$ cat src/rtl/montgomery_exp_ctrl.sv
// Left-to-right square-and-multiply sequencer for a shared Montgomery multiplier.
// Routes operands and counts exponent bits; all arithmetic happens in the multiplier.
module montgomery_exp_ctrl #(
    parameter int unsigned W  = 128,
    parameter int unsigned EW = 128
) (
    input  logic          clock,
    input  logic          reset,
    input  logic          io_in_valid,
    output logic          io_in_ready,
    input  logic [W-1:0]  io_in_base,
    input  logic [EW-1:0] io_in_exp,
    input  logic [W-1:0]  io_in_one,
    output logic          io_out_valid,
    input  logic          io_out_ready,
    output logic [W-1:0]  io_out_result,
    output logic          io_busy,
    output logic          io_mm_req,
    output logic [W-1:0]  io_mm_a,
    output logic [W-1:0]  io_mm_b,
    input  logic          io_mm_done,
    input  logic [W-1:0]  io_mm_res
);

    localparam int unsigned CntW = (EW > 1) ? $clog2(EW) : 1;
    localparam logic [CntW-1:0] CntMax = CntW'(EW - 1);

    typedef enum logic [2:0] {
        StIdle,
        StScan,
        StSqr,
        StSqrWait,
        StMul,
        StMulWait,
        StNext,
        StDone
    } state_e;

    state_e          state_q, state_d;
    logic [W-1:0]    base_q, base_d;
    logic [W-1:0]    one_q, one_d;
    logic [W-1:0]    acc_q, acc_d;
    logic [EW-1:0]   exp_q, exp_d;
    logic [CntW-1:0] cnt_q, cnt_d;
    logic            exp_bit;

    assign exp_bit = exp_q[cnt_q];

    always_ff @(posedge clock) begin
        if (reset) begin
            state_q <= StIdle;
            base_q  <= '0;
            one_q   <= '0;
            acc_q   <= '0;
            exp_q   <= '0;
            cnt_q   <= '0;
        end else begin
            state_q <= state_d;
            base_q  <= base_d;
            one_q   <= one_d;
            acc_q   <= acc_d;
            exp_q   <= exp_d;
            cnt_q   <= cnt_d;
        end
    end

    always_comb begin
        state_d = state_q;
        base_d  = base_q;
        one_d   = one_q;
        acc_d   = acc_q;
        exp_d   = exp_q;
        cnt_d   = cnt_q;

        unique case (state_q)
            StIdle: begin
                if (io_in_valid) begin
                    base_d  = io_in_base;
                    exp_d   = io_in_exp;
                    one_d   = io_in_one;
                    cnt_d   = CntMax;
                    state_d = StScan;
                end
            end
            StScan: begin
                // Reaching bit 0 with no set bit found means exp == 0.
                if (exp_bit) begin
                    acc_d = base_q;
                    if (cnt_q == '0) begin
                        state_d = StDone;
                    end else begin
                        cnt_d   = cnt_q - 1'b1;
                        state_d = StSqr;
                    end
                end else if (cnt_q == '0) begin
                    acc_d   = one_q;
                    state_d = StDone;
                end else begin
                    cnt_d = cnt_q - 1'b1;
                end
            end
            StSqr: begin
                state_d = StSqrWait;
            end
            StSqrWait: begin
                if (io_mm_done) begin
                    acc_d   = io_mm_res;
                    state_d = exp_bit ? StMul : StNext;
                end
            end
            StMul: begin
                state_d = StMulWait;
            end
            StMulWait: begin
                if (io_mm_done) begin
                    acc_d   = io_mm_res;
                    state_d = StNext;
                end
            end
            StNext: begin
                if (cnt_q == '0) begin
                    state_d = StDone;
                end else begin
                    cnt_d   = cnt_q - 1'b1;
                    state_d = StSqr;
                end
            end
            StDone: begin
                if (io_out_ready) begin
                    state_d = StIdle;
                end
            end
            default: state_d = StIdle;
        endcase
    end

    // Operands derive from registers that only change on the done edge, so they
    // stay stable from the request cycle through the done cycle.
    always_comb begin
        io_mm_a = '0;
        io_mm_b = '0;
        unique case (state_q)
            StSqr, StSqrWait: begin
                io_mm_a = acc_q;
                io_mm_b = acc_q;
            end
            StMul, StMulWait: begin
                io_mm_a = acc_q;
                io_mm_b = base_q;
            end
            default: ;
        endcase
    end

    assign io_in_ready   = (state_q == StIdle) && !reset;
    assign io_busy       = (state_q != StIdle);
    assign io_out_valid  = (state_q == StDone);
    assign io_out_result = (state_q == StDone) ? acc_q : '0;
    assign io_mm_req     = (state_q == StSqr) || (state_q == StMul);

endmodule

$ cat config.mk
export PLATFORM = ihp-sg13g2
export DESIGN_NAME = montgomery_exp_ctrl
export DESIGN_NICKNAME = d
export VERILOG_FILES = /design/src/rtl/montgomery_exp_ctrl.sv
export SDC_FILE = /design/constraint.sdc
export NUM_CORES = 1
export LEC_CHECK = 0
export ABC_AREA = 1
export BUFFER_PORTS_ARGS = -buffer_cell sg13g2_buf_4
export CORE_MARGIN = 20
export CORE_UTILIZATION = 45
export DETAILED_ROUTE_END_ITERATION = 10
export PLACE_DENSITY = 0.73
export SLEW_MARGIN = 20
export SYNTH_ARGS = -nofsm -noshare
export SYNTH_HDL_FRONTEND = slang
export SYNTH_SLANG_ARGS = --single-unit
$ cat constraint.sdc
create_clock -name clock -period 1.7 [get_ports clock]
set_input_delay 0 -clock clock [delete_from_list [all_inputs] [get_ports clock]]
set_output_delay 0 -clock clock [all_outputs]
set_load 0.02 [all_outputs]
==> run_results.csv, run 1 <==
group,metric,value,unit
global_route,grt-ovfl-total,0,
detailed_routing,route.metal3.wl,85900,um
detailed_routing,dr.pass1.iters,5,
timing,fanout_violations,1,
global_route,busiest_layer,"Metal2",
pwr,swShare,34.8,%
timing,finalSetupViolCount,132,
floorplanning,die_h,394,um
floorplanning,ioPinCount,905,
global_route,track_usage,16.8,%
timing,fin_crit_sh,124,%
pwr,seq_power_share,34.9,%
placed_design,port_buffers,904,
pwr,power,0.0679,W
synthesis,synthSimpleGateAreaFrac,27.1,%
setup_path,path_class,"reg2reg",
floorplanning,nWellTaps,0,
detailed_routing,wl_per_cell,31.6,um
synthesis,avgSynthCellArea,13.5,um2
final_layout,final_nets,7080,
clock_network,cts_max_level,4,
clock_network,cts_tree,"done",
synthesis,ys_types,28,
detailed_routing,via_count,37600,
floorplanning,rows,92,
clock_network,clockBufferDepth,3,
global_route,grt_max_degree,17,
min_path,min_path_cells,5,
detailed_routing,wirelength,208000,um
pwr,p_leak,2960,nW
final_layout,drive_above_1_share,25.3,%
outcome,violations,"max-fanout violations, negative setup slack",
global_route,use_metal2,41.1,%
clock_network,clock_sinks,522,
final_layout,area_delta_synth_final,61.3,%
clock_network,cts.clk_slew.worst_paths,0.03,ns
setup_path,worstSetupEndpointType,"register",
floorplanning,core_area,123000,um2
timing,max_freq,475,MHz
pwr,irDropWorstVdd,29700,uV
placed_design,dp_cells,5941,
setup_path,required,1.92,ns
floorplanning,start_util,45.8,%
setup_path,ff2ff_path_depth,21,
global_route,grt_pass1_vias,36800,
pwr,clockPowerShare,18.4,%
setup_path,startpoint_type,"register",
global_route,gr-usage-metal3,24.9,%
setup_path,worstPathMaxFanout,8,
clock_network,clk_latency,0.35,ns
detailed_routing,initialDrtViolationCount,3355,
run,cap_violations,0,
pwr,p_switching,0.0236,W
pwr,p_per_area,747,nW/um2
setup_path,cp.arrival,2.32,ns
detailed_routing,wl_metal2,102000,um
placed_design,gp_congestion,0.634,
synthesis,synth.area.mux_share,0,%
timing,worst_clock_skew,0.0253,ns
timing,slew_viol_final,0,
detailed_routing,drc,0,
timing,setup_ws,-0.404,ns
floorplanning,fp.dieW,394,um
synthesis,ys_seq_area_share,45.4,%
synthesis,syn_area,56300,um2
pwr,combPwrFrac,46.7,%
timing,slew_headroom,88.3,%
detailed_routing,drtAntennaViolNets,0,
timing,finalHoldViolations,0,
global_route,grtUsagemetal4,2.72,%
pwr,p_int,0.0442,W
global_route,grt_pass1_wl,296000,um
synthesis,synth_comb_area_leader,"simple AND/OR/NAND/NOR gates",
outcome,status,"finished with violations",
timing,min_period,2.10,ns
global_route,antenna_found_initial,3,
floorplanning,die_area,155000,um2
final_layout,fin_cells,6576,
synthesis,synth_warnings,1,
synthesis,netlist_instances,4179,
timing,rsz0062_at_grt,"true",
final_layout,diodes,0,
min_path,hold_path.class,"in2reg",
clock_network,cts-root-buf,"buf_16",
synthesis,synth-compound-area-share,15.3,%
synthesis,ys_seq_elements,522,
detailed_routing,wl_metal4,19300,um
timing,tightest_slew,0.294,ns
clock_network,cts_made_buffers,83,
synthesis,synth-xor-area-share,0,%
placed_design,hpwl,154000,um
detailed_routing,viasPerCell,5.72,
state kept, by name (all words and copies together), names as in the netlist:
name and cells:
one_q 128, state_q 3, acc_q 128, cnt_q 7, exp_q 128, base_q 128
cell families after synthesis:
| group | Yosys count |
|---|---|
| simple gates | 1822 |
| compound gates | 944 |
| flops | 522 |
| buf+inv | 890 |
| other cells | 1 |
critical path, cell delays in order, from the launching register on:
cell and delay [ns]:
dfrbpq_2 0.20, buf_8 0.10, inv_16 0.04, buf_16 0.07
buf_16 0.07, nand2_2 0.03, nand3_1 0.13, nand3_1 0.09
nor2b_2 0.04, nor2_2 0.06, nand2_2 0.05, nand3_1 0.04
nand3_1 0.12, buf_1 0.10, nand2_2 0.05, buf_4 0.13
buf_8 0.10, buf_1 0.13, nor2_1 0.07, nor3_1 0.17
nor2_1 0.09, nor2_2 0.07
repair_timing:
item / CTS / global route
setup endpoints to repair: 252 / 339
setup buffers: 18 / 9
hold buffers: 512 / 0
pin swaps: 20 / 19
gates resized for setup: 137 / 80
endpoints found under the hold margin: 516 / 0
placed cells by master (no fill, tap or decap), types with 2 or more instances in the layout:
cell / instances
dlygate4sd3_1: 512
buf_4: 934
buf_1: 446
inv_2: 5
o21ai_1: 532
buf_16: 126
inv_8: 2
nor3_1: 136
nor3_2: 2
dfrbpq_1: 517
nor2b_2: 2
tiehi: 522
nand2_2: 244
a21oi_1: 403
nand3_1: 67
a221oi_1: 3
buf_2: 99
nor2_1: 689
inv_1: 529
dfrbpq_2: 5
nor2b_1: 5
buf_8: 110
nand2_1: 416
a21oi_2: 4
inv_4: 2
nand4_1: 128
nor2_2: 129
final cells by class:
| class | count | area (um2) |
|---|---|---|
| clock buffers | 98 | 4450 |
| fillers | 5093 | 32000 |
| inverters | 539 | 3010 |
| multi-input cells | 2766 | 24100 |
| flip-flops and latches | 522 | 25600 |
| tie cells | 522 | 3790 |
| repair buffers | 2129 | 29900 |
worst paths after layout:
check / start / to / slack, ns
setup reg to reg: cnt_q[2]$_SDFFE_PP0P_ / acc_q[95]$_SDFFE_PP0P_ / -0.40
hold reg to reg: exp_q[119]$_SDFFE_PP0P_ / exp_q[119]$_SDFFE_PP0P_ / 0.29
hold / removal: io_in_valid / state_q[0]$_SDFFE_PP0P_ / 0.06
setup / recovery: cnt_q[2]$_SDFFE_PP0P_ / acc_q[95]$_SDFFE_PP0P_ / -0.40
synthesized netlist by cell type, drive strengths merged:
cell type	n	area [um2]
and2	1	9.07
buf	351	3920
nor2	818	6360
nand3	67	608
dfrbpq	522	25600
nor2b	7	63.5
nand2	660	5500
inv	539	2980
a221oi	3	43.5
nand4	128	1390
a22oi	1	10.8
a21oi	407	3690
o21ai	532	4830
or3	1	12.7
nand3b	1	12.7
tiehi	1	7.26
a21o	1	12.7
nand2b	1	9.07
nor3	138	1250
layer usage:
| metal | up-vias | share of wire (%) |
|---|---|---|
| Metal5 | - | 0.44 |
| Metal4 | 75 | 9.3 |
| Metal3 | 2156 | 41 |
| Metal2 | 17400 | 49 |
| Metal1 | 18000 | - |
stage by stage:
step | cell area (um2) | setup TNS (ns) | utilization [%] | hold WS, ns | worst slack [ns]
floorplan | 60100 | 0 | - | 0.0994 | 0.0848
global placement | 76300 | -51.78 | 62.1 | 0.145 | -0.476
detailed placement | 76300 | -73.56 | 62.1 | 0.148 | -0.774
CTS | 90400 | -42.50 | 73.6 | 0.00319 | -0.380
global route | 90800 | -78.97 | 73.9 | 0.0328 | -0.647
finish | 90800 | -41.53 | 73.9 | 0.0612 | -0.404
power by group through the flow:
stage               clock, W  combinational (W)  sequential, W
global placement           0             0.0271         0.0236
CTS                   0.0124             0.0303         0.0236
detailed placement         0             0.0277         0.0237
finish                0.0125             0.0317         0.0237
floorplan                  0             0.0175         0.0231
global route          0.0129             0.0341         0.0239
Note: power is estimated with default switching activity, not from simulation.
==> run 2: changes to the inputs <==
Settings changed: ABC_AREA 1 to 0, REMOVE_ABC_BUFFERS from default to 1, SKIP_LAST_GASP from default to 1.
==> run 2 against run 1 <==
The flow still finishes with violations (max-fanout violations, negative setup slack); combinational power fell by 15%; first-iteration DRC count up 1.5%; critical path depth is 8 lower; largest cell class unchanged; worst hold slack improved by 0.0014 ns.
==> run_results.csv, run 2 <==
group,metric,value,unit
final_layout,area_delta_synth_final,62.5,%
setup_path,required,1.91,ns
global_route,grt_pass1_vias,38300,
placed_design,post-place-ws,-0.536,ns
global_route,grt_max_degree,17,
synthesis,yosysMostFrequentCell,"nand2_1",
pwr,p_per_area,694,nW/um2
min_path,hold_path.class,"in2reg",
synthesis,yosys.area.top_type,"dfrbpq_1",
floorplanning,die_area,157000,um2
timing,rsz0062_at_grt,"true",
timing,fanout_violations,1,
timing,slew_viol_final,0,
timing,finalHoldViolations,0,
floorplanning,core_area,125000,um2
synthesis,ys_types,33,
synthesis,netlist_instances,4051,
outcome,violations,"max-fanout violations, negative setup slack",
timing,finalSetupViolCount,130,
clock_network,cts_tree,"done",
clock_network,clockBufferDepth,3,
clock_network,cts_made_buffers,83,
detailed_routing,drtAntennaViolNets,0,
floorplanning,nWellTaps,0,
final_layout,final_cell_mix,"buf_4 (975), nand2_1 (775), tiehi (522)",
detailed_routing,wirelength,221000,um
floorplanning,rows,93,
synthesis,synth_warnings,1,
detailed_routing,viasPerCell,6.14,
timing,slew_headroom,88.7,%
clock_network,clock_sinks,522,
pwr,clockPowerShare,19.3,%
clock_network,clk_latency,0.34,ns
run,cap_violations,0,
synthesis,syn_area,57100,um2
final_layout,fill_cells,5196,
pwr,swShare,33.9,%
synthesis,synth_top_cells_by_count,"nand2_1 (776), dfrbpq_1 (522), a21oi_1 (402), inv_1 (392), nand3_1 (387)",
floorplanning,start_util,45.6,%
final_layout,final_common_cell,"buf_4",
timing,max_freq,486,MHz
pwr,irDropWorstVdd,37800,uV
floorplanning,ioPinCount,905,
final_layout,final_nets,7027,
pwr,p_leak,2970,nW
timing,tightest_slew,0.283,ns
setup_path,worstPathMaxFanout,8,
synthesis,ys.flop_type,"dfrbpq_1",
timing,fin_crit_sh,121,%
detailed_routing,route.metal3.wl,97900,um
timing,holdWs,0.0626,ns
detailed_routing,via_count,40000,
detailed_routing,wl_per_cell,33.9,um
detailed_routing,wl_metal2,104000,um
detailed_routing,dr.pass1.iters,7,
synthesis,avgSynthCellArea,14.1,um2
synthesis,synth_area_leaders,"dfrbpq_1 (45%), nand2_1 (9.9%), a21oi_1 (6.4%)",
pwr,p_int,0.0425,W
floorplanning,fp.dieW,396,um
global_route,track_usage,17.7,%
placed_design,port_buffers,904,
pwr,combPwrFrac,42.2,%
placed_design,hpwl,164000,um
final_layout,diodes,0,
detailed_routing,initialDrtViolationCount,3404,
outcome,status,"finished with violations",
pwr,seq_power_share,38.5,%
final_layout,regArea,25600,um2
floorplanning,die_h,396,um
final_layout,drive_above_1_share,21.4,%
clock_network,cts.clk_slew.worst_paths,0.03,ns
setup_path,cp.arrival,2.27,ns
detailed_routing,wl_metal4,18500,um
setup_path,path_class,"reg2reg",
timing,setup_ws,-0.359,ns
global_route,grt-ovfl-total,0,
synthesis,synth.top_cell.area_share,44.8,%
setup_path,startpoint_type,"register",
synthesis,ys_seq_elements,522,
detailed_routing,drc,0,
clock_network,cts-root-buf,"buf_16",
global_route,grt_pass1_wl,317000,um
clock_network,cts_max_level,4,
global_route,antenna_found_initial,2,
timing,worst_clock_skew,0.0122,ns
placed_design,gp_congestion,0.667,
synthesis,ys_seq_area_share,44.8,%
timing,min_period,2.06,ns
setup_path,worstSetupEndpointType,"register",
final_layout,multi_input_area,25400,um2
pwr,p_switching,0.0218,W
==> run 2: cell families (layout without fill, tap and decap cells) <==
| logic type | Yosys count | in the layout | share of synthesized area (%) |
|---|---|---|---|
| compound gates | 939 | 939 | 16.6 |
| buf+inv | 802 | 2753 | 10.6 |
| flops | 522 | 522 | 44.8 |
| mux | 48 | 48 | 2.68 |
| other cells | 1 | 522 | 0.0127 |
| simple gates | 1739 | 1739 | 25.2 |
==> run 2: final timing paths <==
check / slack, ns / cells past startpoint / endpoint / start
setup reg to reg: -0.36 / 13 / acc_q[122]$_SDFFE_PP0P_ / cnt_q[0]$_SDFFE_PP0P_
hold reg to reg: 0.30 / 2 / exp_q[74]$_SDFFE_PP0P_ / exp_q[74]$_SDFFE_PP0P_
hold / removal: 0.06 / 3 / exp_q[55]$_SDFFE_PP0P_ / reset
setup / recovery: -0.36 / 13 / acc_q[122]$_SDFFE_PP0P_ / cnt_q[0]$_SDFFE_PP0P_
==> run 2: through the flow <==
| step | setup TNS [ns] | total power (W) | std cells | utilization (%) | instance area (um2) |
|---|---|---|---|---|---|
| floorplan | -3918.03 | 0.0295 | 4163 | - | 56900 |
| global placement | -41.87 | 0.0487 | 5887 | 63.2 | 79100 |
| detailed placement | -51.44 | 0.0492 | 5894 | 63.3 | 79100 |
| CTS | -38.27 | 0.0630 | 6520 | 73.9 | 92500 |
| global route | -51.92 | 0.0668 | 6523 | 74.1 | 92700 |
| finish | -37.23 | 0.0643 | 6523 | 74.1 | 92700 |
==> run 2: area by class of cell <==
class / instances / area share (%)
Timing Repair Buffer: 2262 / 33.8
Sequential cell: 522 / 27.6
Multi-Input combinational cell: 2726 / 27.4
Clock buffer: 98 / 4.80
Tie cell: 522 / 4.09
Inverter: 393 / 2.31
==> run 2: critical path: stages (launching register included) <==
cell,delay [ns]
dfrbpq_2,0.19
buf_8,0.10
mux4_1,0.24
mux4_1,0.19
and2_1,0.11
nor4_2,0.20
buf_8,0.13
buf_4,0.14
buf_8,0.11
buf_1,0.11
nor4_1,0.08
a221oi_1,0.13
nand3_1,0.13
o21ai_1,0.06
==> run 2: layer usage <==
metal	global-route usage [%]	vias to the layer above	part of all wire [%]
Metal1	-	18600	-
Metal2	42.2	19000	47
Metal3	28.1	2453	44
Metal4	1.71	62	8.4
Metal5	0.172	-	0.37
==> run 2: repair_timing <==
action	CTS	global route
hold endpoints to repair	516	0
pin swaps	32	3
setup endpoints to repair	299	384
resized for setup	57	50
setup buffers	12	5
hold buffers	516	0
==> run 2: power groups by stage <==
stage | clock network, W | logic [W] | registers, W
global route | 0.0129 | 0.0289 | 0.0250
detailed placement | 0 | 0.0245 | 0.0247
CTS | 0.0124 | 0.0260 | 0.0246
finish | 0.0124 | 0.0271 | 0.0248
floorplan | 0 | 0.00890 | 0.0206
global placement | 0 | 0.0241 | 0.0246
